Note: the PDK is modified. The flow below ran on ASAP7 with modified .lib files, in which the cells' delays, pin capacitances and power were randomly rescaled. The results are therefore not those of the original ASAP7. The other PDK files (.lef, .gds, wire RC) are unchanged.

**config.mk**
```make
export PLATFORM = asap7
export DESIGN_NAME = millennium_rtc_core_flat
export DESIGN_NICKNAME = d
export VERILOG_FILES = /design/src/rtl/millennium_rtc_core_if.sv /design/src/rtl/millennium_rtc_core.sv /design/src/flat_wrapper.sv
export SDC_FILE = /design/constraint.sdc
export NUM_CORES = 1
export LEC_CHECK = 0
export BUFFER_PORTS_ARGS = -buffer_cell BUFx4_ASAP7_75t_R
export CAP_MARGIN = 20
export CORE_ASPECT_RATIO = 1.1
export CORE_UTILIZATION = 40
export CORNER = TC
export DETAILED_ROUTE_END_ITERATION = 8
export MAX_ROUTING_LAYER = M5
export SKIP_LAST_GASP = 1
export SLEW_MARGIN = 40
export SYNTH_ARGS = -nofsm -noshare
export SYNTH_HDL_FRONTEND = slang
export SYNTH_SLANG_ARGS = --single-unit
export TC_NLDM_LIB_FILES = /design/modified/asap7sc7p5t_AO_RVT_TT_nldm_211120.lib /design/modified/asap7sc7p5t_INVBUF_RVT_TT_nldm_220122.lib /design/modified/asap7sc7p5t_OA_RVT_TT_nldm_211120.lib /design/modified/asap7sc7p5t_SIMPLE_RVT_TT_nldm_211120.lib /design/modified/asap7sc7p5t_SEQ_RVT_TT_nldm_220123.lib
export TNS_END_PERCENT = 100
```
**constraint.sdc**
```tcl
# times in ps, capacitances in fF
create_clock -name clk -period 1610 [get_ports clk]
set_input_delay 161 -clock clk [delete_from_list [all_inputs] [get_ports clk]]
set_output_delay 161 -clock clk [all_outputs]
set_load 1 [all_outputs]
```
**src/rtl/millennium_rtc_core_if.sv**
```systemverilog
// Control and display bus of the calendar core: edit/tick inputs in, BCD fields and rollover pulses out.
interface millennium_rtc_core_if;
  logic        tick_1hz;
  logic        en;
  logic [2:0]  select_item;
  logic        up;
  logic        down;
  logic [7:0]  bcd_ss;
  logic [7:0]  bcd_mm;
  logic [7:0]  bcd_hh;
  logic [7:0]  bcd_dd;
  logic [7:0]  bcd_mo;
  logic [15:0] bcd_yyyy;
  logic        min_pulse;
  logic        day_pulse;
  logic        year_wrap;

  modport master (
    output tick_1hz, en, select_item, up, down,
    input  bcd_ss, bcd_mm, bcd_hh, bcd_dd, bcd_mo, bcd_yyyy,
    input  min_pulse, day_pulse, year_wrap
  );

  modport slave (
    input  tick_1hz, en, select_item, up, down,
    output bcd_ss, bcd_mm, bcd_hh, bcd_dd, bcd_mo, bcd_yyyy,
    output min_pulse, day_pulse, year_wrap
  );
endinterface

```
**src/rtl/millennium_rtc_core.sv**
```systemverilog
// BCD calendar core: time fields kept in binary with registered BCD copies, year kept natively in BCD.
// Advances on a 1 Hz enable; set mode edits one field at a time with wrap and day clamping.
module millennium_rtc_core #(
  parameter int YEAR_MIN   = 2000,
  parameter int YEAR_MAX   = 2999,
  parameter int RESET_YEAR = 2000
) (
  input  logic                  clk,
  input  logic                  rst,
  millennium_rtc_core_if.slave  bus
);

  typedef enum logic [2:0] {
    SEL_SS   = 3'd0,
    SEL_MM   = 3'd1,
    SEL_HH   = 3'd2,
    SEL_DD   = 3'd3,
    SEL_MO   = 3'd4,
    SEL_YYYY = 3'd5
  } sel_e;

  function automatic logic [15:0] bin_to_bcd16(input int v);
    return {4'((v / 1000) % 10), 4'((v / 100) % 10), 4'((v / 10) % 10), 4'(v % 10)};
  endfunction

  function automatic logic [7:0] bin_to_bcd8(input logic [6:0] v);
    return {4'(v / 7'd10), 4'(v % 7'd10)};
  endfunction

  function automatic logic [15:0] bcd16_inc(input logic [15:0] y);
    logic [15:0] r;
    logic        carry;
    r     = y;
    carry = 1'b1;
    for (int i = 0; i < 4; i++) begin
      if (carry) begin
        if (r[i*4 +: 4] == 4'd9) begin
          r[i*4 +: 4] = 4'd0;
        end else begin
          r[i*4 +: 4] = r[i*4 +: 4] + 4'd1;
          carry       = 1'b0;
        end
      end
    end
    return r;
  endfunction

  function automatic logic [15:0] bcd16_dec(input logic [15:0] y);
    logic [15:0] r;
    logic        borrow;
    r      = y;
    borrow = 1'b1;
    for (int i = 0; i < 4; i++) begin
      if (borrow) begin
        if (r[i*4 +: 4] == 4'd0) begin
          r[i*4 +: 4] = 4'd9;
        end else begin
          r[i*4 +: 4] = r[i*4 +: 4] - 4'd1;
          borrow      = 1'b0;
        end
      end
    end
    return r;
  endfunction

  // Century years (low pair 00) are leap only when the high pair is a multiple of 4.
  function automatic logic is_leap_bcd(input logic [15:0] y);
    logic [6:0] lo;
    logic [6:0] hi;
    lo = {3'd0, y[7:4]}   * 7'd10 + {3'd0, y[3:0]};
    hi = {3'd0, y[15:12]} * 7'd10 + {3'd0, y[11:8]};
    if (lo == 7'd0) return (hi % 7'd4) == 7'd0;
    return (lo % 7'd4) == 7'd0;
  endfunction

  function automatic logic [4:0] days_in_month(input logic [3:0] mo, input logic [15:0] y);
    case (mo)
      4'd2:                    return is_leap_bcd(y) ? 5'd29 : 5'd28;
      4'd4, 4'd6, 4'd9, 4'd11: return 5'd30;
      default:                 return 5'd31;
    endcase
  endfunction

  localparam logic [15:0] YMIN_BCD = bin_to_bcd16(YEAR_MIN);
  localparam logic [15:0] YMAX_BCD = bin_to_bcd16(YEAR_MAX);
  localparam logic [15:0] YRST_BCD = bin_to_bcd16(RESET_YEAR);

  if (YEAR_MIN < 0 || YEAR_MAX > 9999 || YEAR_MIN > YEAR_MAX ||
      RESET_YEAR < YEAR_MIN || RESET_YEAR > YEAR_MAX) begin : g_bad_params
    $error("millennium_rtc_core: invalid YEAR_MIN/YEAR_MAX/RESET_YEAR");
  end

  logic [5:0]  r_ss, r_mm;
  logic [4:0]  r_hh, r_dd;
  logic [3:0]  r_mo;
  logic [15:0] r_yyyy;
  logic [7:0]  r_bcd_ss, r_bcd_mm, r_bcd_hh, r_bcd_dd, r_bcd_mo;
  logic        r_min_pulse, r_day_pulse, r_year_wrap;

  logic [5:0]  w_ss, w_mm;
  logic [4:0]  w_hh, w_dd;
  logic [3:0]  w_mo;
  logic [15:0] w_yyyy;
  logic        w_min_pulse, w_day_pulse, w_year_wrap;
  logic        w_step_up, w_step_dn;
  logic [4:0]  w_dim_cur, w_dim_new;

  always_comb begin
    // NOTE: every output of this block gets a default first, so no path can infer a latch.
    w_ss        = r_ss;
    w_mm        = r_mm;
    w_hh        = r_hh;
    w_dd        = r_dd;
    w_mo        = r_mo;
    w_yyyy      = r_yyyy;
    w_min_pulse = 1'b0;
    w_day_pulse = 1'b0;
    w_year_wrap = 1'b0;
    w_step_up   = bus.up & ~bus.down;
    w_step_dn   = bus.down & ~bus.up;
    w_dim_cur   = days_in_month(r_mo, r_yyyy);

    if (bus.en) begin
      if (bus.tick_1hz) begin
        if (r_ss == 6'd59) begin
          w_ss        = 6'd0;
          w_min_pulse = 1'b1;
          if (r_mm == 6'd59) begin
            w_mm = 6'd0;
            if (r_hh == 5'd23) begin
              w_hh        = 5'd0;
              w_day_pulse = 1'b1;
              if (r_dd == w_dim_cur) begin
                w_dd = 5'd1;
                if (r_mo == 4'd12) begin
                  w_mo = 4'd1;
                  if (r_yyyy == YMAX_BCD) begin
                    w_yyyy      = YMIN_BCD;
                    w_year_wrap = 1'b1;
                  end else begin
                    w_yyyy = bcd16_inc(r_yyyy);
                  end
                end else begin
                  w_mo = r_mo + 4'd1;
                end
              end else begin
                w_dd = r_dd + 5'd1;
              end
            end else begin
              w_hh = r_hh + 5'd1;
            end
          end else begin
            w_mm = r_mm + 6'd1;
          end
        end else begin
          w_ss = r_ss + 6'd1;
        end
      end
    end else if (w_step_up || w_step_dn) begin
      case (bus.select_item)
        SEL_SS: w_ss = w_step_up ? ((r_ss == 6'd59) ? 6'd0  : r_ss + 6'd1)
                                 : ((r_ss == 6'd0)  ? 6'd59 : r_ss - 6'd1);
        SEL_MM: w_mm = w_step_up ? ((r_mm == 6'd59) ? 6'd0  : r_mm + 6'd1)
                                 : ((r_mm == 6'd0)  ? 6'd59 : r_mm - 6'd1);
        SEL_HH: w_hh = w_step_up ? ((r_hh == 5'd23) ? 5'd0  : r_hh + 5'd1)
                                 : ((r_hh == 5'd0)  ? 5'd23 : r_hh - 5'd1);
        SEL_DD: w_dd = w_step_up ? ((r_dd == w_dim_cur) ? 5'd1 : r_dd + 5'd1)
                                 : ((r_dd == 5'd1) ? w_dim_cur : r_dd - 5'd1);
        SEL_MO: w_mo = w_step_up ? ((r_mo == 4'd12) ? 4'd1  : r_mo + 4'd1)
                                 : ((r_mo == 4'd1)  ? 4'd12 : r_mo - 4'd1);
        SEL_YYYY: w_yyyy = w_step_up ? ((r_yyyy == YMAX_BCD) ? YMIN_BCD : bcd16_inc(r_yyyy))
                                     : ((r_yyyy == YMIN_BCD) ? YMAX_BCD : bcd16_dec(r_yyyy));
        default: ;
      endcase
    end

    // A month or year edit can shorten the month under the current day.
    w_dim_new = days_in_month(w_mo, w_yyyy);
    if (w_dd > w_dim_new) w_dd = w_dim_new;
  end

  always_ff @(posedge clk) begin
    // NOTE: state registers use non-blocking assignments so every flop samples pre-edge values.
    if (rst) begin
      r_ss        <= 6'd0;
      r_mm        <= 6'd0;
      r_hh        <= 5'd0;
      r_dd        <= 5'd1;
      r_mo        <= 4'd1;
      r_yyyy      <= YRST_BCD;
      r_bcd_ss    <= 8'h00;
      r_bcd_mm    <= 8'h00;
      r_bcd_hh    <= 8'h00;
      r_bcd_dd    <= 8'h01;
      r_bcd_mo    <= 8'h01;
      r_min_pulse <= 1'b0;
      r_day_pulse <= 1'b0;
      r_year_wrap <= 1'b0;
    end else begin
      r_ss        <= w_ss;
      r_mm        <= w_mm;
      r_hh        <= w_hh;
      r_dd        <= w_dd;
      r_mo        <= w_mo;
      r_yyyy      <= w_yyyy;
      r_bcd_ss    <= bin_to_bcd8({1'b0, w_ss});
      r_bcd_mm    <= bin_to_bcd8({1'b0, w_mm});
      r_bcd_hh    <= bin_to_bcd8({2'b0, w_hh});
      r_bcd_dd    <= bin_to_bcd8({2'b0, w_dd});
      r_bcd_mo    <= bin_to_bcd8({3'b0, w_mo});
      r_min_pulse <= w_min_pulse;
      r_day_pulse <= w_day_pulse;
      r_year_wrap <= w_year_wrap;
    end
  end

  assign bus.bcd_ss    = r_bcd_ss;
  assign bus.bcd_mm    = r_bcd_mm;
  assign bus.bcd_hh    = r_bcd_hh;
  assign bus.bcd_dd    = r_bcd_dd;
  assign bus.bcd_mo    = r_bcd_mo;
  assign bus.bcd_yyyy  = r_yyyy;
  assign bus.min_pulse = r_min_pulse;
  assign bus.day_pulse = r_day_pulse;
  assign bus.year_wrap = r_year_wrap;

endmodule

```
**src/flat_wrapper.sv**
```systemverilog
// flat-port wrapper written by rule: the top's interface ports become plain ports
module millennium_rtc_core_flat 
#(
  parameter int YEAR_MIN   = 2000,
  parameter int YEAR_MAX   = 2999,
  parameter int RESET_YEAR = 2000
)
  (clk, rst, bus_tick_1hz, bus_en, bus_select_item, bus_up, bus_down, bus_bcd_ss, bus_bcd_mm, bus_bcd_hh, bus_bcd_dd, bus_bcd_mo, bus_bcd_yyyy, bus_min_pulse, bus_day_pulse, bus_year_wrap);
  millennium_rtc_core_if bus_i ();
  input  logic clk;
  input  logic rst;
  input wire logic [$bits(bus_i.tick_1hz)-1:0] bus_tick_1hz;
  input wire logic [$bits(bus_i.en)-1:0] bus_en;
  input wire logic [$bits(bus_i.select_item)-1:0] bus_select_item;
  input wire logic [$bits(bus_i.up)-1:0] bus_up;
  input wire logic [$bits(bus_i.down)-1:0] bus_down;
  output wire logic [$bits(bus_i.bcd_ss)-1:0] bus_bcd_ss;
  output wire logic [$bits(bus_i.bcd_mm)-1:0] bus_bcd_mm;
  output wire logic [$bits(bus_i.bcd_hh)-1:0] bus_bcd_hh;
  output wire logic [$bits(bus_i.bcd_dd)-1:0] bus_bcd_dd;
  output wire logic [$bits(bus_i.bcd_mo)-1:0] bus_bcd_mo;
  output wire logic [$bits(bus_i.bcd_yyyy)-1:0] bus_bcd_yyyy;
  output wire logic [$bits(bus_i.min_pulse)-1:0] bus_min_pulse;
  output wire logic [$bits(bus_i.day_pulse)-1:0] bus_day_pulse;
  output wire logic [$bits(bus_i.year_wrap)-1:0] bus_year_wrap;
  assign bus_i.tick_1hz = bus_tick_1hz;
  assign bus_i.en = bus_en;
  assign bus_i.select_item = bus_select_item;
  assign bus_i.up = bus_up;
  assign bus_i.down = bus_down;
  assign bus_bcd_ss = bus_i.bcd_ss;
  assign bus_bcd_mm = bus_i.bcd_mm;
  assign bus_bcd_hh = bus_i.bcd_hh;
  assign bus_bcd_dd = bus_i.bcd_dd;
  assign bus_bcd_mo = bus_i.bcd_mo;
  assign bus_bcd_yyyy = bus_i.bcd_yyyy;
  assign bus_min_pulse = bus_i.min_pulse;
  assign bus_day_pulse = bus_i.day_pulse;
  assign bus_year_wrap = bus_i.year_wrap;
  millennium_rtc_core #(.YEAR_MIN(YEAR_MIN), .YEAR_MAX(YEAR_MAX), .RESET_YEAR(RESET_YEAR)) u_core (.clk(clk), .rst(rst), .bus(bus_i));
endmodule
```
**asap7_excerpts/config.mk**
```make
# Some lines of asap7/config.mk
# The design's config.mk overrides what is set with ?=.
export DONT_USE_CELLS          = *x1p*_ASAP7* *xp*_ASAP7*
export DONT_USE_CELLS          += SDF* ICG*
export MIN_ROUTING_LAYER       ?= M2
export MIN_CLK_ROUTING_LAYER   ?= M4
export MAX_ROUTING_LAYER       ?= M7
```
**asap7_excerpts/tech.lef**
```lef
# Some lines of asap7/lef/asap7_tech_1x_201209.lef
LAYER M2
  TYPE ROUTING ;
  DIRECTION HORIZONTAL ;
  WIDTH 0.018 ;
  PITCH 0.045 0.036 ;
END M2
LAYER M3
  TYPE ROUTING ;
  DIRECTION VERTICAL ;
  PITCH 0.036 ;
  WIDTH 0.018 ;
END M3
LAYER M4
  TYPE ROUTING ;
  DIRECTION HORIZONTAL ;
  PITCH 0.048 ;
  WIDTH 0.024 ;
END M4
LAYER M5
  TYPE ROUTING ;
  DIRECTION VERTICAL ;
  PITCH 0.048 ;
  WIDTH 0.024 ;
END M5
LAYER M6
  TYPE ROUTING ;
  DIRECTION HORIZONTAL ;
  PITCH 0.064 ;
  WIDTH 0.032 ;
END M6
LAYER M7
  TYPE ROUTING ;
  DIRECTION VERTICAL ;
  PITCH 0.064 ;
  WIDTH 0.032 ;
  TYPE ROUTING ;
  DIRECTION VERTICAL ;
END M7
# Some lines of asap7/lef/asap7sc7p5t_28_R_1x_220121a.lef
SITE asap7sc7p5t
  CLASS CORE ;
  SIZE 0.054 BY 0.270 ;
END asap7sc7p5t
```
**asap7_excerpts/setRC.tcl**
```tcl
# Some lines of asap7/setRC.tcl
# kohm/um and fF/um, for estimates until the routed wires are extracted.
set_layer_rc -layer M2 -resistance 4.62311E-02 -capacitance 1.84542E-01
set_layer_rc -layer M3 -resistance 3.63251E-02 -capacitance 1.53955E-01
set_layer_rc -layer M4 -resistance 2.03083E-02 -capacitance 1.89434E-01
set_layer_rc -layer M5 -resistance 1.93005E-02 -capacitance 1.71593E-01
set_layer_rc -layer M6 -resistance 1.18619E-02 -capacitance 1.76146E-01
set_layer_rc -layer M7 -resistance 1.25311E-02 -capacitance 1.47030E-01
set_wire_rc -signal -resistance 3.23151E-02 -capacitance 1.73323E-01
set_wire_rc -clock -resistance 5.13971E-02 -capacitance 1.44549E-01
```
**asap7_excerpts/modified/cells.lib**
```liberty
/* modified .lib (not the original values) */
/* Excerpt of the modified library that the flow read. It holds, for a selection of cell families,
   the type with the most total area after synthesis of run 1. It also covers part of the worst
   setup path after synthesis of run 1. Delay tables are given for some arcs of that path, cut to
   the rows and columns near its slews and loads. Where several tables fit an arc's edges, the
   slowest sets its delay; tables that set no delay on this path are left out. Further tables are
   examples, with their first few index points only. All files have the units and conditions of the
   first. Other cells, attributes and tables are omitted. */
/* /design/modified/asap7sc7p5t_AO_RVT_TT_nldm_211120.lib (modified) */
library (asap7sc7p5t_AO_RVT_TT_nldm_211120) {
  delay_model : table_lookup;
  capacitive_load_unit (1,ff);
  leakage_power_unit : "1pW";
  time_unit : "1ps";
  voltage_unit : "1V";
  input_threshold_pct_fall : 50;
  input_threshold_pct_rise : 50;
  nom_voltage : 0.7;
  output_threshold_pct_fall : 50;
  output_threshold_pct_rise : 50;
  slew_lower_threshold_pct_fall : 10;
  slew_lower_threshold_pct_rise : 10;
  slew_upper_threshold_pct_fall : 90;
  slew_upper_threshold_pct_rise : 90;
  lu_table_template (delay_template_7x7_x1) {
    variable_1 : input_net_transition;
    variable_2 : total_output_net_capacitance;
  }
  power_lut_template (power_template_7x7_x1) {
    variable_1 : input_transition_time;
    variable_2 : total_output_net_capacitance;
  }
  cell (AO21x1_ASAP7_75t_R) {
    area : 0.08748;
    leakage_power () {
      value : 107.986;
    }
    pin (Y) {
      direction : output;
      function : "(A1 * A2) + (B)";
      internal_power () {
        related_pin : "B";
        when : "(!A1 * !A2)";
        rise_power (power_template_7x7_x1) {
          index_1 ("5, 10, 20");
          index_2 ("0.72, 1.44");
          values ( \
            "0.105115, 0.109331", \
            "0.100788, 0.104766", \
            "0.0965494, 0.0999021" \
          );
        }
      }
    }
    pin (A1) {
      direction : input;
      capacitance : 0.556025;
    }
    pin (A2) {
      direction : input;
      capacitance : 0.57002;
    }
    pin (B) {
      direction : input;
      capacitance : 0.570737;
    }
  }
  cell (AOI21x1_ASAP7_75t_R) {
    area : 0.11664;
    pin (Y) {
      direction : output;
      function : "(!A1 * !B) + (!A2 * !B)";
      timing () {
        related_pin : "A2";
        timing_sense : negative_unate;
        timing_type : combinational;
        cell_rise (delay_template_7x7_x1) {
          index_1 ("80, 160");
          index_2 ("2.88, 5.76, 11.52");
          values ( \
            "53.8785, 74.4244, 110.06", \
            "70.2514, 95.7706, 138.758" \
          );
        }
      }
    }
    pin (A1) {
      direction : input;
      capacitance : 1.11252;
    }
    pin (A2) {
      direction : input;
      capacitance : 0.963289;
    }
    pin (B) {
      direction : input;
      capacitance : 1.13437;
    }
  }
}
/* /design/modified/asap7sc7p5t_INVBUF_RVT_TT_nldm_220122.lib (modified) */
library (asap7sc7p5t_INVBUF_RVT_TT_nldm_211120) {
  lu_table_template (delay_template_7x7_x1) {
    variable_1 : input_net_transition;
    variable_2 : total_output_net_capacitance;
  }
  power_lut_template (power_template_7x7_x1) {
    variable_1 : input_transition_time;
    variable_2 : total_output_net_capacitance;
  }
  cell (BUFx2_ASAP7_75t_R) {
    area : 0.0729;
    leakage_power () {
      value : 96.8625;
    }
    pin (Y) {
      direction : output;
      function : "A";
      timing () {
        related_pin : "A";
        timing_sense : positive_unate;
        timing_type : combinational;
        cell_fall (delay_template_7x7_x1) {
          index_1 ("10, 20, 40");
          index_2 ("5.76, 11.52");
          values ( \
            "30.4823, 40.8385", \
            "34.2566, 44.7219", \
            "41.4151, 51.813" \
          );
        }
      }
      internal_power () {
        related_pin : "A";
        rise_power (power_template_7x7_x1) {
          index_1 ("5, 10");
          index_2 ("1.44, 2.88, 5.76");
          values ( \
            "0.189434, 0.198493, 0.206674", \
            "0.185461, 0.193768, 0.203032" \
          );
        }
      }
    }
    pin (A) {
      direction : input;
      capacitance : 0.454137;
    }
  }
  cell (INVx1_ASAP7_75t_R) {
    area : 0.04374;
    leakage_power () {
      value : 41.9502;
    }
    pin (Y) {
      direction : output;
      function : "!A";
      timing () {
        related_pin : "A";
        timing_sense : negative_unate;
        timing_type : combinational;
        cell_rise (delay_template_7x7_x1) {
          index_1 ("5, 10, 20");
          index_2 ("0.72, 1.44");
          values ( \
            "6.56179, 9.34919", \
            "8.26439, 11.0351", \
            "11.0135, 14.5052" \
          );
        }
      }
    }
    pin (A) {
      direction : input;
      capacitance : 0.576533;
    }
  }
}
/* /design/modified/asap7sc7p5t_OA_RVT_TT_nldm_211120.lib (modified) */
library (asap7sc7p5t_OA_RVT_TT_nldm_211120) {
  lu_table_template (delay_template_7x7_x1) {
    variable_1 : input_net_transition;
    variable_2 : total_output_net_capacitance;
  }
  cell (OA21x2_ASAP7_75t_R) {
    area : 0.10206;
    leakage_power () {
      value : 108.471;
    }
    pin (Y) {
      direction : output;
      function : "(A1 * B) + (A2 * B)";
      timing () {
        related_pin : "A1";
        timing_sense : positive_unate;
        timing_type : combinational;
        cell_rise (delay_template_7x7_x1) {
          index_1 ("5, 10, 20");
          index_2 ("1.44, 2.88, 5.76");
          values ( \
            "23.5591, 27.6782, 34.8276", \
            "25.2578, 29.3741, 36.5147", \
            "28.9551, 33.009, 40.1621" \
          );
        }
      }
    }
    pin (A1) {
      direction : input;
      capacitance : 0.4382;
    }
    pin (A2) {
      direction : input;
      capacitance : 0.462064;
    }
    pin (B) {
      direction : input;
      capacitance : 0.452397;
    }
  }
}
/* /design/modified/asap7sc7p5t_SIMPLE_RVT_TT_nldm_211120.lib (modified) */
library (asap7sc7p5t_SIMPLE_RVT_TT_nldm_211120) {
  lu_table_template (delay_template_7x7_x1) {
    variable_1 : input_net_transition;
    variable_2 : total_output_net_capacitance;
  }
  cell (AND2x2_ASAP7_75t_R) {
    area : 0.08748;
    leakage_power () {
      value : 188.73;
    }
    pin (Y) {
      direction : output;
      function : "(A * B)";
    }
    pin (A) {
      direction : input;
      capacitance : 0.328662;
    }
    pin (B) {
      direction : input;
      capacitance : 0.357899;
    }
  }
  cell (AND3x1_ASAP7_75t_R) {
    area : 0.08748;
    pin (Y) {
      direction : output;
      function : "(A * B * C)";
      timing () {
        related_pin : "C";
        timing_sense : positive_unate;
        timing_type : combinational;
        cell_rise (delay_template_7x7_x1) {
          index_1 ("20, 40");
          index_2 ("0.72, 1.44");
          values ( \
            "45.5626, 52.0945", \
            "50.641, 57.3332" \
          );
        }
      }
    }
    pin (A) {
      direction : input;
      capacitance : 0.401033;
    }
    pin (B) {
      direction : input;
      capacitance : 0.37605;
    }
    pin (C) {
      direction : input;
      capacitance : 0.375557;
    }
  }
  cell (FAx1_ASAP7_75t_R) {
    area : 0.20412;
    pin (CON) {
      direction : output;
      function : "(!A * !B) + (!A * !CI) + (!B * !CI)";
    }
    pin (SN) {
      direction : output;
      function : "(A * B * !CI) + (A * !B * CI) + (!A * B * CI) + (!A * !B * !CI)";
      timing () {
        related_pin : "CON";
        timing_sense : negative_unate;
        timing_type : combinational_rise;
        when : "(!A * !B * CI)";
        cell_rise (delay_template_7x7_x1) {
          index_1 ("20, 40");
          index_2 ("0.72, 1.44");
          values ( \
            "17.8154, 22.5555", \
            "23.4571, 29.4855" \
          );
        }
      }
    }
    pin (A) {
      direction : input;
      capacitance : 1.2606;
    }
    pin (B) {
      direction : input;
      capacitance : 1.37773;
    }
    pin (CI) {
      direction : input;
      capacitance : 1.03118;
    }
  }
  cell (MAJx2_ASAP7_75t_R) {
    area : 0.13122;
    leakage_power () {
      value : 249.734;
    }
    pin (Y) {
      direction : output;
      function : "(A * B) + (A * C) + (B * C)";
    }
    pin (A) {
      direction : input;
      capacitance : 0.412356;
    }
    pin (B) {
      direction : input;
      capacitance : 0.77812;
    }
    pin (C) {
      direction : input;
      capacitance : 0.661717;
    }
  }
  cell (NAND2x1_ASAP7_75t_R) {
    area : 0.08748;
    leakage_power () {
      value : 113.132;
    }
    pin (Y) {
      direction : output;
      function : "(!A) + (!B)";
      timing () {
        related_pin : "B";
        timing_sense : negative_unate;
        timing_type : combinational;
        cell_fall (delay_template_7x7_x1) {
          index_1 ("40, 80, 160");
          index_2 ("0.72, 1.44, 2.88");
          values ( \
            "15.7425, 20.617, 28.2639", \
            "19.4969, 26.0932, 36.6249", \
            "23.5096, 32.4771, 46.9275" \
          );
        }
      }
    }
    pin (A) {
      direction : input;
      capacitance : 0.712932;
    }
    pin (B) {
      direction : input;
      capacitance : 0.713038;
    }
  }
  cell (NOR2x1_ASAP7_75t_R) {
    area : 0.08748;
    leakage_power () {
      value : 68.1121;
    }
    pin (Y) {
      direction : output;
      function : "(!A * !B)";
      timing () {
        related_pin : "A";
        timing_sense : negative_unate;
        timing_type : combinational;
        cell_rise (delay_template_7x7_x1) {
          index_1 ("20, 40");
          index_2 ("0.72, 1.44");
          values ( \
            "22.5068, 27.8833", \
            "27.9461, 34.4227" \
          );
        }
      }
    }
    pin (A) {
      direction : input;
      capacitance : 0.761034;
    }
    pin (B) {
      direction : input;
      capacitance : 0.773057;
    }
  }
  cell (OR3x1_ASAP7_75t_R) {
    area : 0.08748;
    leakage_power () {
      value : 102.738;
    }
    pin (Y) {
      direction : output;
      function : "(A) + (B) + (C)";
      timing () {
        related_pin : "B";
        timing_sense : positive_unate;
        timing_type : combinational;
        cell_rise (delay_template_7x7_x1) {
          index_1 ("80, 160, 320");
          index_2 ("0.72, 1.44");
          values ( \
            "36.503, 40.5625", \
            "45.601, 49.9324", \
            "56.1349, 60.7671" \
          );
        }
      }
    }
    pin (A) {
      direction : input;
      capacitance : 0.514613;
    }
    pin (B) {
      direction : input;
      capacitance : 0.481164;
    }
    pin (C) {
      direction : input;
      capacitance : 0.481413;
    }
  }
  cell (TIELOx1_ASAP7_75t_R) {
    area : 0.04374;
    leakage_power () {
      value : 1.09269;
    }
    pin (L) {
      direction : output;
      function : "0";
    }
  }
  cell (XNOR2x2_ASAP7_75t_R) {
    area : 0.16038;
    leakage_power () {
      value : 144.288;
    }
    pin (Y) {
      direction : output;
      function : "(A * B) + (!A * !B)";
      timing () {
        related_pin : "A";
        timing_sense : positive_unate;
        timing_type : combinational;
        when : "B";
        cell_rise (delay_template_7x7_x1) {
          index_1 ("5, 10, 20");
          index_2 ("1.44, 2.88, 5.76");
          values ( \
            "21.6738, 25.3315, 31.6131", \
            "22.8165, 26.4738, 32.7566", \
            "25.0416, 28.6868, 34.9462" \
          );
        }
      }
    }
    pin (A) {
      direction : input;
      capacitance : 0.807304;
    }
    pin (B) {
      direction : input;
      capacitance : 0.780489;
    }
  }
}
/* /design/modified/asap7sc7p5t_SEQ_RVT_TT_nldm_220123.lib (modified) */
library (asap7sc7p5t_SEQ_RVT_TT_nldm_220123) {
  lu_table_template (delay_template_7x7) {
    variable_1 : input_net_transition;
    variable_2 : total_output_net_capacitance;
  }
  power_lut_template (passive_power_template_7x1) {
    variable_1 : input_transition_time;
  }
  cell (DFFHQNx1_ASAP7_75t_R) {
    area : 0.2916;
    leakage_power () {
      value : 264.198;
    }
    pin (QN) {
      direction : output;
      function : "IQN";
      timing () {
        related_pin : "CLK";
        timing_sense : non_unate;
        timing_type : rising_edge;
        cell_fall (delay_template_7x7) {
          index_1 ("5, 10");
          index_2 ("0.72, 1.44, 2.88");
          values ( \
            "68.5487, 76.4499, 89.0068", \
            "71.1743, 79.0734, 91.6315" \
          );
        }
      }
    }
    pin (CLK) {
      direction : input;
      capacitance : 0.484231;
      internal_power () {
        when : "(!D * !QN)";
        fall_power (passive_power_template_7x1) {
          index_1 ("5, 10");
          values ( \
            "0.418901, 0.416396" \
          );
        }
      }
    }
    pin (D) {
      direction : input;
      capacitance : 0.569998;
    }
    ff (IQN,IQNN) {
      clocked_on : "CLK";
      next_state : "!D";
    }
  }
}
```
The following results are with the modified .lib, not the original.
* The excerpt's cells in the synthesized netlist of run 1
** Cells by type
- DFFHQNx1 :: number 71, area 20.704 sq um
- AO21x1 :: number 87, area 7.611 sq um
- BUFx2 :: number 92, area 6.707 sq um
- AND2x2 :: number 63, area 5.511 sq um
- OA21x2 :: number 49, area 5.001 sq um
- NOR2x1 :: number 57, area 4.986 sq um
- XNOR2x2 :: number 30, area 4.811 sq um
- AND3x1 :: number 54, area 4.724 sq um
- INVx1 :: number 100, area 4.374 sq um
- NAND2x1 :: number 50, area 4.374 sq um
- OR3x1 :: number 50, area 4.374 sq um
- AOI21x1 :: number 22, area 2.566 sq um
- MAJx2 :: number 3, area 0.394 sq um
- FAx1 :: number 1, area 0.204 sq um
- TIELOx1 :: number 1, area 0.044 sq um
- types not in the excerpt (29) :: number 198, area 24.903 sq um
- total :: number 928, area 101.287 sq um

* Worst setup path after synthesis of run 1, arc by arc
Ideal clock, no wire load.
** Start of the path
- Path type :: flip-flop to flip-flop
- Clock arrival at the launching flip-flop :: 0.0 ps
** Arcs
- DFFHQNx1 :: arc CLK to QN, edge in and out rise to fall, input slew 0.0 ps, fanout 3, load 1.59 fF, cell delay 75.1 ps, output arrival 75.1 ps
- BUFx2 :: arc A to Y, edge in and out fall to fall, input slew 39.2 ps, fanout 10, load 5.89 fF, cell delay 41.4 ps, output arrival 116.5 ps
- NOR2x1 :: arc A to Y, edge in and out fall to rise, input slew 26.3 ps, fanout 1, load 1.03 fF, cell delay 26.7 ps, output arrival 143.2 ps
- FAx1 :: arc CI to CON, edge in and out rise to fall, input slew 30.8 ps, fanout 2, load 1.47 fF, cell delay 29.0 ps, output arrival 172.2 ps
- FAx1 :: arc CON to SN, edge in and out fall to rise, input slew 38.9 ps, fanout 1, load 0.71 fF, cell delay 23.1 ps, output arrival 195.2 ps
- NAND2x1 :: arc B to Y, edge in and out rise to fall, input slew 40.5 ps, fanout 1, load 0.57 fF, cell delay 14.8 ps, output arrival 210.0 ps
- AO21x1 :: arc B to Y, edge in and out fall to fall, input slew 17.0 ps, fanout 1, load 0.87 fF, cell delay 37.2 ps, output arrival 247.2 ps
- AOI221x1 :: arc C to Y, edge in and out fall to rise, input slew 16.7 ps, fanout 5, load 3.16 fF, cell delay 45.8 ps, output arrival 293.0 ps
- AOI221x1 :: arc A1 to Y, edge in and out rise to fall, input slew 77.3 ps, fanout 8, load 5.74 fF, cell delay 105.0 ps, output arrival 398.0 ps
- AOI21x1 :: arc A2 to Y, edge in and out fall to rise, input slew 140.1 ps, fanout 8, load 4.14 fF, cell delay 76.8 ps, output arrival 474.8 ps
- OR3x1 :: arc B to Y, edge in and out rise to rise, input slew 95.9 ps, fanout 2, load 0.75 fF, cell delay 38.5 ps, output arrival 513.3 ps
- AND4x1 :: arc C to Y, edge in and out rise to rise, input slew 15.4 ps, fanout 3, load 1.99 fF, cell delay 66.4 ps, output arrival 579.7 ps
- AND5x2 :: arc A to Y, edge in and out rise to rise, input slew 44.6 ps, fanout 2, load 1.22 fF, cell delay 70.2 ps, output arrival 649.8 ps
- AND3x1 :: arc C to Y, edge in and out rise to rise, input slew 28.9 ps, fanout 1, load 0.81 fF, cell delay 48.6 ps, output arrival 698.4 ps
- AO211x2 :: arc B to Y, edge in and out rise to rise, input slew 24.1 ps, fanout 1, load 0.46 fF, cell delay 40.7 ps, output arrival 739.2 ps
- AO221x2 :: arc A1 to Y, edge in and out rise to rise, input slew 14.1 ps, fanout 1, load 0.57 fF, cell delay 47.9 ps, output arrival 787.1 ps
** At the end point
- Arrival :: 787.1 ps
- Data required time :: 1577.9 ps
- Slack :: 790.8 ps

The following results are with the modified .lib, not the original.
==> results.yml, run 1 <==
run_status:
  run_status: "complete, no violations"
route:
  wl_per_cell_um: 2.21
  dr_total_vias: 8086
  detailed_route_wire_length_um: 2310
  drt_pre_antenna_iters: 4
  drc: 0
  drt.antenna.violating_nets: 0
  routed_length_on_m2_um: 925
  drt_iter0_markers: 209
  wl_m3_um: 1170
  dr_wl_m4_um: 163
  vias_per_cell: 7.74
cts:
  buffer_count_from_post_cts_setup_fixing: 0
  cts_buffers: 9
  cts.hold.buffers_added: 0
  postCtsResizedCells: 0
  worst_setup_hold_path_clk_slew_ps: 30
  clock_latency_ps: 72
  h-tree-depth: 3
  cts_root_buf: "BUFx4"
  cts_tree: "built"
  cts.sinks: 71
  cts_max_path_buffers: 2
setup_path:
  worst_ep_required_time_ps: 1662
  worst_setup_path_start_kind: "flop"
  rr_endpoint: "u_core.r_dd[1]"
  critical_path_buf_inv_count: 0
  critical-path-top-cell-by-count: "AO21x1"
  worst_r2r_startpoint: "u_core.bus.bcd_yyyy[1]"
  worst-r2r-setup-slack_ps: 668
  ff2ff_path_depth: 13
  crit_type: "reg2reg"
  critPathTopFamily: "compound AO/OA/AOI/OAI gates"
  worst_setup_path_end_kind: "flop"
  path_cells: "NOR2x1 -> FAx1 -> NAND2x1 -> AO21x1 -> AOI221x1 -> AOI221x1 -> AO21x1 -> AO22x1 -> AO221x1 -> AO21x1 -> AND3x2 -> AOI21x1 -> AND2x2"
  cp_slowest_cell: "DFFHQNx1"
  worst-path-max-fanout: 12
  critical_path_depth: 13
  cp.arrival_ps: 994
  timing.critical_path.from: "u_core.bus.bcd_yyyy[1]"
  worst_path_largest_cell_delay_ps: 139
  cp-endpoint: "u_core.r_dd[1]"
power_and_ir_drop:
  power.internal_uw: 78.2
  share_seq_of_total_power: 0.355
  vdd_drop_max_mv: 0.361
  comb_power_share: 0.313
  p_sw_uw: 43.9
  power_leakage_nw: 95.4
  design_power_total_uw: 122
  powerDensity_nw_per_um2: 1140
  power.share.clock: 0.332
  power_switching_share: 0.359
timing:
  fin_setup_tns_ps: 0
  hold_viol_final: 0
  rsz0062_at_grt: "no"
  min_hold_slack_ps: 122
  timing.slew.headroom: 0.500
  fin_crit_ps: 942
  finClkSkew_ps: 6.18
  post_route_worst_setup_slack_ps: 668
  timing.final.max_slew_violations: 0
  fmaxAchievable_mhz: 1060
  worst_pin_slew_ps: 160
  layout_worst_path_cycle_share: 0.585
  timing.final.setup_violations: 0
synthesis:
  share_of_flip_flops_with_an_asynchronous_set_or_reset_after_synthesis: 0
  ys_dominant_reg_cell: "DFFHQNx1"
  netlist-cell-type-count: 44
  yosys_register_bits: 71
  seq_area_frac_synth: 0.204
  ys_warn_count: 1
  synthesis.area_per_instance_um2: 0.109
  mappedNetlistArea_um2: 101
  postSynthCellCount: 928
global_routing:
  grt_util_m3: 0.180
  gr-max-usage-layer: "M2"
  gr-total-overflow: 0
  gr-usage-m4: 0.0155
  number_of_global_route_vias_before_repair: 7248
  grtUsageTotal: 0.112
  first_pass_grt_wire_length_um: 3610
  global_route.usage.m2: 0.200
  pin_count_of_the_biggest_net_entering_global_routing: 58
floorplanning:
  die_width_um: 17.2
  initial_core_util: 0.407
  die-area_um2: 321
  rows: 61
  io_pins: 68
  die_h_um: 18.7
  floorplan.core_area_um2: 249
placed_design:
  placement.io_buffers: 58
  detailed_place_hpwl_um: 1650
  dpl-instance-area_um2: 104
  placed_cells_incl_taps: 1025
  place_congestion: 0.639
  dp_slack_ps: 673
run:
  maxCapViolations: 0
final_layout:
  finish.net_count: 928
  fillers: 1292
  synthesis_to_finish_area_growth_pct: 6.02
  final_cell_area_um2: 107
  post_route_cells_drive_above_1_share: 0.323
  n_antenna_cell: 0
  utilization: 0.431
  instances_no_fill: 1045
hold_path:
  holdCritPathClass: "reg2reg"
==> metal layers <==
metal  part of all wire  vias to the layer above
M5                0.022                        0
M2                 0.40                     4404
M6                    0                        0
M4                0.070                       53
M7                    0                        -
M3                 0.51                      430
M1                    -                     3199
==> worst min path at each step <==
stage	slack, ps	startpoint	cells after the start	endpoint
floorplan	114	u_core.bus.bcd_yyyy[15]	2	u_core.bus.bcd_yyyy[15]
global placement	123	u_core.bus.bcd_yyyy[15]	2	u_core.bus.bcd_yyyy[15]
detailed placement	122	u_core.bus.bcd_yyyy[15]	2	u_core.bus.bcd_yyyy[15]
CTS	123	u_core.bus.bcd_yyyy[15]	2	u_core.bus.bcd_yyyy[15]
global route	128	u_core.bus.bcd_yyyy[15]	2	u_core.bus.bcd_yyyy[15]
finish	122	u_core.bus.bcd_yyyy[15]	2	u_core.bus.bcd_yyyy[15]
==> power by group through the flow <==
stage / clock, mW / combinational (mW) / sequential (mW)
finish: 0.0405 / 0.0383 / 0.0433
detailed placement: 0 / 0.0378 / 0.0450
global route: 0.0431 / 0.0403 / 0.0435
global placement: 0 / 0.0378 / 0.0451
CTS: 0.0414 / 0.0379 / 0.0434
floorplan: 0 / 0.0350 / 0.0429
==> sequential cells by signal, indices dropped and copies added, names as in the netlist <==
signal and count:
u_core.bus.bcd_dd 6, u_core.bus.bcd_hh 6, u_core.bus.bcd_mm 7, u_core.bus.bcd_mo 5
u_core.bus.bcd_ss 7, u_core.bus.bcd_yyyy 16, u_core.bus.day_pulse 1, u_core.bus.min_pulse 1
u_core.bus.year_wrap 1, u_core.r_dd 4, u_core.r_hh 4, u_core.r_mm 5
u_core.r_mo 3, u_core.r_ss 5
==> logic make-up (layout without fill, tap and decap cells) <==
logic type | count (synthesis) | in the layout | synth area share
compound gates | 265 | 265 | 0.295
other cells | 1 | 9 | 0.000432
fa+ha+maj | 4 | 4 | 0.00590
xor+xnor | 37 | 37 | 0.0586
simple gates | 355 | 355 | 0.323
flops | 71 | 71 | 0.204
buf+inv | 195 | 182 | 0.113
==> worst min-delay path, delay by kind of cell, from the launching register on <==
family           cells  cell delay (ps)
flip-flops           1               96
AO/OA/AOI/OAI        1               37
AND/OR/NAND/NOR      1               14
==> area by class of cell <==
| type | count | area, µm² | area share |
|---|---|---|---|
| clock inverter | 6 | 1.24 | 0.0115 |
| timing repair buffer | 66 | 6.74 | 0.0627 |
| clock buffer | 10 | 1.24 | 0.0115 |
| tie | 9 | 0.394 | 0.00367 |
| sequential | 71 | 20.7 | 0.193 |
| tap | 122 | 3.56 | 0.0331 |
| multi-input combinational | 661 | 69.1 | 0.644 |
| inverter | 100 | 4.37 | 0.0407 |
==> cell usage after synthesis, drive strengths merged, types with 2 or more instances <==
| master | n | area share |
|---|---|---|
| AND2 | 63 | 0.054 |
| AND3 | 55 | 0.048 |
| AND4 | 23 | 0.023 |
| AND5 | 7 | 0.0098 |
| AO21 | 87 | 0.075 |
| AO22 | 5 | 0.0065 |
| AO221 | 12 | 0.017 |
| AO31 | 2 | 0.0046 |
| AO32 | 14 | 0.016 |
| AOI21 | 22 | 0.025 |
| AOI211 | 4 | 0.0069 |
| AOI221 | 3 | 0.0060 |
| BUF | 95 | 0.069 |
| DFFHQN | 71 | 0.20 |
| INV | 100 | 0.043 |
| MAJ | 3 | 0.0039 |
| NAND2 | 50 | 0.043 |
| NOR2 | 57 | 0.049 |
| NOR3 | 5 | 0.0079 |
| OA21 | 49 | 0.049 |
| OA211 | 31 | 0.036 |
| OA22 | 4 | 0.0058 |
| OA222 | 2 | 0.0035 |
| OA31 | 4 | 0.0086 |
| OAI21 | 19 | 0.022 |
| OAI22 | 3 | 0.0043 |
| OR2 | 14 | 0.012 |
| OR3 | 50 | 0.043 |
| OR4 | 23 | 0.023 |
| OR5 | 7 | 0.0081 |
| XNOR2 | 30 | 0.048 |
| XOR2 | 7 | 0.011 |
==> cells in the final DEF, fill, tap and decap left out, types with 9 or more instances in the layout <==
| master | netlist | routed |
|---|---|---|
| INVx1 | 100 | 100 |
| AO21x1 | 87 | 87 |
| DFFHQNx1 | 71 | 71 |
| BUFx4 | 0 | 67 |
| AND2x2 | 63 | 63 |
| NOR2x1 | 57 | 57 |
| AND3x1 | 54 | 54 |
| NAND2x1 | 50 | 50 |
| OR3x1 | 50 | 50 |
| OA21x2 | 49 | 49 |
| OA211x2 | 31 | 31 |
| XNOR2x2 | 30 | 30 |
| AND4x1 | 23 | 23 |
| OR4x1 | 23 | 23 |
| AOI21x1 | 22 | 22 |
| OAI21x1 | 19 | 19 |
| OR2x2 | 14 | 14 |
| AO32x1 | 14 | 14 |
| AO221x1 | 11 | 11 |
| TIELOx1 | 1 | 9 |
(Power assumes the default switching activity.)
==> run 2: changes to the inputs <==
clock period = 860 ps   (was 1610 ps; I/O delays follow)
The following results are with the modified .lib, not the original.
==> results.yml, run 2 (same netlist as run 1, synthesis figures left out) <==
run_status:
  run_status: "complete, no violations"
timing:
  timing.final.setup_violations: 0
  hold_viol_final: 0
  fin_crit_ps: 818
  timing.final.max_slew_violations: 0
  finClkSkew_ps: 4.48
  fin_setup_tns_ps: 0
  timing.slew.headroom: 0.539
  fmaxAchievable_mhz: 1220
  rsz0062_at_grt: "no"
  layout_worst_path_cycle_share: 0.952
  worst_pin_slew_ps: 148
route:
  detailed_route_wire_length_um: 2330
  drt_iter0_markers: 190
  dr_total_vias: 8217
  drt.antenna.violating_nets: 0
  drt_pre_antenna_iters: 4
  vias_per_cell: 7.74
  drc: 0
  wl_per_cell_um: 2.19
placed_design:
  placement.io_buffers: 58
  detailed_place_hpwl_um: 1680
  place_congestion: 0.630
  placed_cells_incl_taps: 1046
cts:
  cts.hold.buffers_added: 0
  cts_root_buf: "BUFx4"
  postCtsResizedCells: 0
  buffer_count_from_post_cts_setup_fixing: 0
  h-tree-depth: 3
  cts_max_path_buffers: 2
  worst_setup_hold_path_clk_slew_ps: 27
  cts_tree: "built"
  cts_buffers: 9
  cts.sinks: 71
  clock_latency_ps: 70
run:
  maxCapViolations: 0
final_layout:
  number_of_flip_flops_in_the_largest_register: 16
  n_antenna_cell: 0
  instances_no_fill: 1062
  layout_commonest_cell: "INVx1"
  utilization: 0.435
  fillers: 1338
  multi_input_comb_area_um2: 69.1
  synthesis_to_finish_area_growth_pct: 7.05
  seqCellArea_um2: 20.7
  commonest_cells_after_routing_fill_and_taps_aside: "100 x INVx1, 87 x AO21x1, 71 x DFFHQNx1, 67 x BUFx4, 63 x AND2x2"
  finish.net_count: 945
  post_route_cells_drive_above_1_share: 0.335
setup_path:
  critical_path_buf_inv_count: 0
  worst-path-max-fanout: 11
  path_cells: "NOR2x1 -> FAx1 -> NAND2x1 -> AO21x1 -> AOI221x1 -> OR3x1 -> AO21x1 -> AO22x1 -> AO221x1 -> AO21x1 -> AND3x2 -> AO21x1 -> AO221x2"
  critPathTopFamily: "compound AO/OA/AOI/OAI gates"
  cp_slowest_cell: "AO21x1"
  worst_setup_path_start_kind: "flop"
  crit_type: "reg2reg"
  worst_ep_required_time_ps: 922
  worst_setup_path_end_kind: "flop"
  cp.arrival_ps: 881
  critical-path-top-cell-by-count: "AO21x1"
  worst_path_largest_cell_delay_ps: 95
  worst-r2r-setup-slack_ps: 42
hold_path:
  holdCritPathClass: "in2reg"
power_and_ir_drop:
  vdd_drop_max_mv: 0.545
  power_leakage_nw: 97.8
  powerDensity_nw_per_um2: 2200
global_routing:
  number_of_global_route_vias_before_repair: 7212
  grtUsageTotal: 0.112
  gr-max-usage-layer: "M2"
  gr-total-overflow: 0
  grt_util_m3: 0.183
  pin_count_of_the_biggest_net_entering_global_routing: 58
  global_route.usage.m2: 0.198
  gr-usage-m4: 0.0143
  first_pass_grt_wire_length_um: 3610
floorplanning:
  die_h_um: 18.7
  initial_core_util: 0.407
  rows: 61
  die_width_um: 17.2
  die-area_um2: 321
  floorplan.core_area_um2: 249
  io_pins: 68
==> run 2: changes by cell type in the layout (fill, tap and decap cells not counted) <==
cell / delta
BUFx3: +18
BUFx6f: +1
CKINVDCx5p33: -3
INVx3: +1
INVx5: -1
BUFx16f: +1
==> run 2: final timing paths <==
path                                              start                       to  cells past startpoint
worst max-delay path             u_core.bus.bcd_yyyy[1]     u_core.bus.bcd_dd[0]                     13
worst min-delay path                       bus_tick_1hz     u_core.bus.min_pulse                      2
worst max register to register   u_core.bus.bcd_yyyy[1]     u_core.bus.bcd_dd[0]                     13
worst min register to register  u_core.bus.bcd_yyyy[15]  u_core.bus.bcd_yyyy[15]                      2
==> run 2: metrics by stage <==
step	hold WS (ps)	power (mW)	area, µm²	setup slack [ps]
floorplan	114	0.146	102	40.8
finish	61.5	0.238	108	41.5
CTS	59.0	0.239	108	50.7
global route	57.6	0.247	108	7.92
detailed placement	124	0.157	106	49.7
global placement	125	0.157	106	59.8
==> run 2: per-layer routing <==
layer	up-vias	wire (µm)
M1	3233	-
M2	4492	928
M3	435	1190
M4	57	157
M5	0	56
M6	0	0
M7	-	0
==> run 2: worst register-to-register path, stage delays in order (launching register included) <==
cell and delay, ps:
DFFHQNx1 89, NOR2x1 33, FAx1 62, NAND2x1 20
AO21x1 30, AOI221x1 48, OR3x1 85, AO21x1 95
AO22x1 75, AO221x1 49, AO21x1 65, AND3x2 68
AO21x1 39, AO221x2 54
==> run 2: layout make-up <==
cell class	instances	area share
clock buffers	13	0.0171
clock inverters	3	0.00229
inverters	100	0.0403
multi-input cells	661	0.638
flip-flops and latches	71	0.191
well taps	122	0.0328
tie cells	9	0.00363
repair buffers	83	0.0753
==> run 2: power by group <==
group,switching [mW],internal [mW],leakage (nW),total (mW)
clock,0.0388,0.0457,2.01,0.0844
sequential,0.00424,0.0757,18.1,0.0799
combinational,0.0354,0.0383,77.8,0.0737
==> run 3: changes to the inputs <==
CORE_MARGIN = 0.5   (was not set)
The following results are with the modified .lib, not the original.
==> results.yml, run 3 (same netlist as run 1, synthesis figures left out) <==
timing:
  worst_pin_slew_ps: 147
  fin_setup_tns_ps: 0
  timing.slew.headroom: 0.541
  min_hold_slack_ps: 60.6
  timing.final.max_slew_violations: 0
  layout_worst_path_cycle_share: 0.958
  timing.final.setup_violations: 0
  finClkSkew_ps: 5.31
  fin_crit_ps: 824
  rsz0062_at_grt: "no"
  fmaxAchievable_mhz: 1210
  hold_viol_final: 0
cts:
  clock_latency_ps: 71
  buffer_count_from_post_cts_setup_fixing: 0
  cts.sinks: 71
  cts_root_buf: "BUFx4"
  cts_max_path_buffers: 2
  postCtsResizedCells: 0
  h-tree-depth: 3
  cts.hold.buffers_added: 0
  worst_setup_hold_path_clk_slew_ps: 29
  cts_buffers: 9
  cts_tree: "built"
setup_path:
  worst_setup_path_start_kind: "flop"
  critPathTopFamily: "compound AO/OA/AOI/OAI gates"
  worst_path_largest_cell_delay_ps: 89
  path_cells: "INVx1 -> FAx1 -> NAND2x1 -> AO21x1 -> AOI221x1 -> OR3x1 -> AO21x1 -> AND4x1 -> OR2x2 -> AO32x1 -> AND3x2 -> AO21x1 -> AO221x2"
  cp.arrival_ps: 876
  worst-path-max-fanout: 11
  rr_endpoint: "u_core.bus.bcd_dd[0]"
  worst_setup_path_end_kind: "flop"
  critical_path_depth: 13
  worst_r2r_startpoint: "u_core.bus.bcd_yyyy[5]"
  crit_type: "reg2reg"
  critical_path_buf_inv_count: 1
  critical-path-top-cell-by-count: "AO21x1"
  cp-endpoint: "u_core.bus.bcd_dd[0]"
  worst-r2r-setup-slack_ps: 36
  worst_ep_required_time_ps: 913
  ff2ff_path_depth: 13
  cp_slowest_cell: "AO21x1"
  timing.critical_path.from: "u_core.bus.bcd_yyyy[5]"
global_routing:
  number_of_global_route_vias_before_repair: 7451
  gr-total-overflow: 0
  pin_count_of_the_biggest_net_entering_global_routing: 35
  first_pass_grt_wire_length_um: 3680
  grtUsageTotal: 0.127
final_layout:
  utilization: 0.436
  n_antenna_cell: 0
  multi_input_comb_area_um2: 69.1
  finish.net_count: 948
  final_cell_area_um2: 109
  layout_commonest_cell: "INVx1"
  seqCellArea_um2: 20.7
  instances_no_fill: 1065
  synthesis_to_finish_area_growth_pct: 7.28
  post_route_cells_drive_above_1_share: 0.337
  commonest_cells_after_routing_fill_and_taps_aside: "100 x INVx1, 87 x AO21x1, 71 x DFFHQNx1, 67 x BUFx4, 63 x AND2x2"
  fillers: 1365
  number_of_flip_flops_in_the_largest_register: 16
route:
  wl_per_cell_um: 2.18
  detailed_route_wire_length_um: 2320
  drt.antenna.violating_nets: 0
  dr_total_vias: 8168
  vias_per_cell: 7.67
  drt_pre_antenna_iters: 4
  drt_iter0_markers: 269
  drc: 0
hold_path:
  hold_depth: 2
  holdCritPathClass: "in2reg"
power_and_ir_drop:
  power_leakage_nw: 97.9
  powerDensity_nw_per_um2: 2120
  vdd_drop_max_mv: 0.681
floorplanning:
  die_width_um: 16.2
  die-area_um2: 286
  rows: 61
  floorplan.core_area_um2: 249
  initial_core_util: 0.407
  die_h_um: 17.7
  io_pins: 68
placed_design:
  place_congestion: 0.623
  dpl-instance-area_um2: 107
  placement.io_buffers: 58
  detailed_place_hpwl_um: 1700
  placed_cells_incl_taps: 1049
run:
  maxCapViolations: 0
run_status:
  run_status: "complete, no violations"
==> run 3: cell count changes in the layout (fill, tap and decap cells not counted), sizes merged <==
| cell | before | now |
|---|---|---|
| BUF | 96 | 97 |
| CKINVDC | 0 | 1 |
| INV | 103 | 104 |
==> run 3: layout make-up <==
| class | instances | share of cell area |
|---|---|---|
| Multi-Input combinational cell | 661 | 0.636 |
| Sequential cell | 71 | 0.191 |
| Timing Repair Buffer | 86 | 0.0776 |
| Inverter | 100 | 0.0403 |
| Tap cell | 122 | 0.0327 |
| Clock buffer | 11 | 0.0127 |
| Clock inverter | 5 | 0.00631 |
| Tie cell | 9 | 0.00362 |
==> run 3: worst min-delay path by stage <==
| stage | endpoint | slack (ps) | startpoint |
|---|---|---|---|
| 5_1_grt | u_core.bus.min_pulse | 58 | bus_tick_1hz |
| 3_3_place_gp | u_core.bus.bcd_yyyy[15] | 122 | u_core.bus.bcd_yyyy[15] |
| 3_5_place_dp | u_core.bus.bcd_yyyy[15] | 120 | u_core.bus.bcd_yyyy[15] |
| 4_1_cts | u_core.bus.min_pulse | 60 | bus_tick_1hz |
| 6_report | u_core.bus.min_pulse | 61 | bus_tick_1hz |
| 2_1_floorplan | u_core.bus.bcd_yyyy[15] | 114 | u_core.bus.bcd_yyyy[15] |
==> run 3: routing by layer <==
metal / vias to the layer above / wire length [µm] / track usage
M1: 3239 / - / -
M2: 4433 / 908 / 0.224
M3: 424 / 1170 / 0.204
M4: 72 / 170 / 0.0185
M5: 0 / 70 / 0.0269
M6: 0 / 0 / -
M7: - / 0 / -
==> run 3: power by group <==
| part | internal (mW) | switching [mW] | leakage, nW |
|---|---|---|---|
| clock network | 0.0356 | 0.0413 | 1.74 |
| logic | 0.0384 | 0.0362 | 78.1 |
| registers | 0.0756 | 0.00361 | 18.1 |
==> run 3: per-stage QoR <==
stage	power [mW]	setup WS, ps
global route	0.239	0.849
CTS	0.232	40.9
finish	0.231	36.2
global placement	0.157	50.2
detailed placement	0.157	42.8
floorplan	0.146	40.8
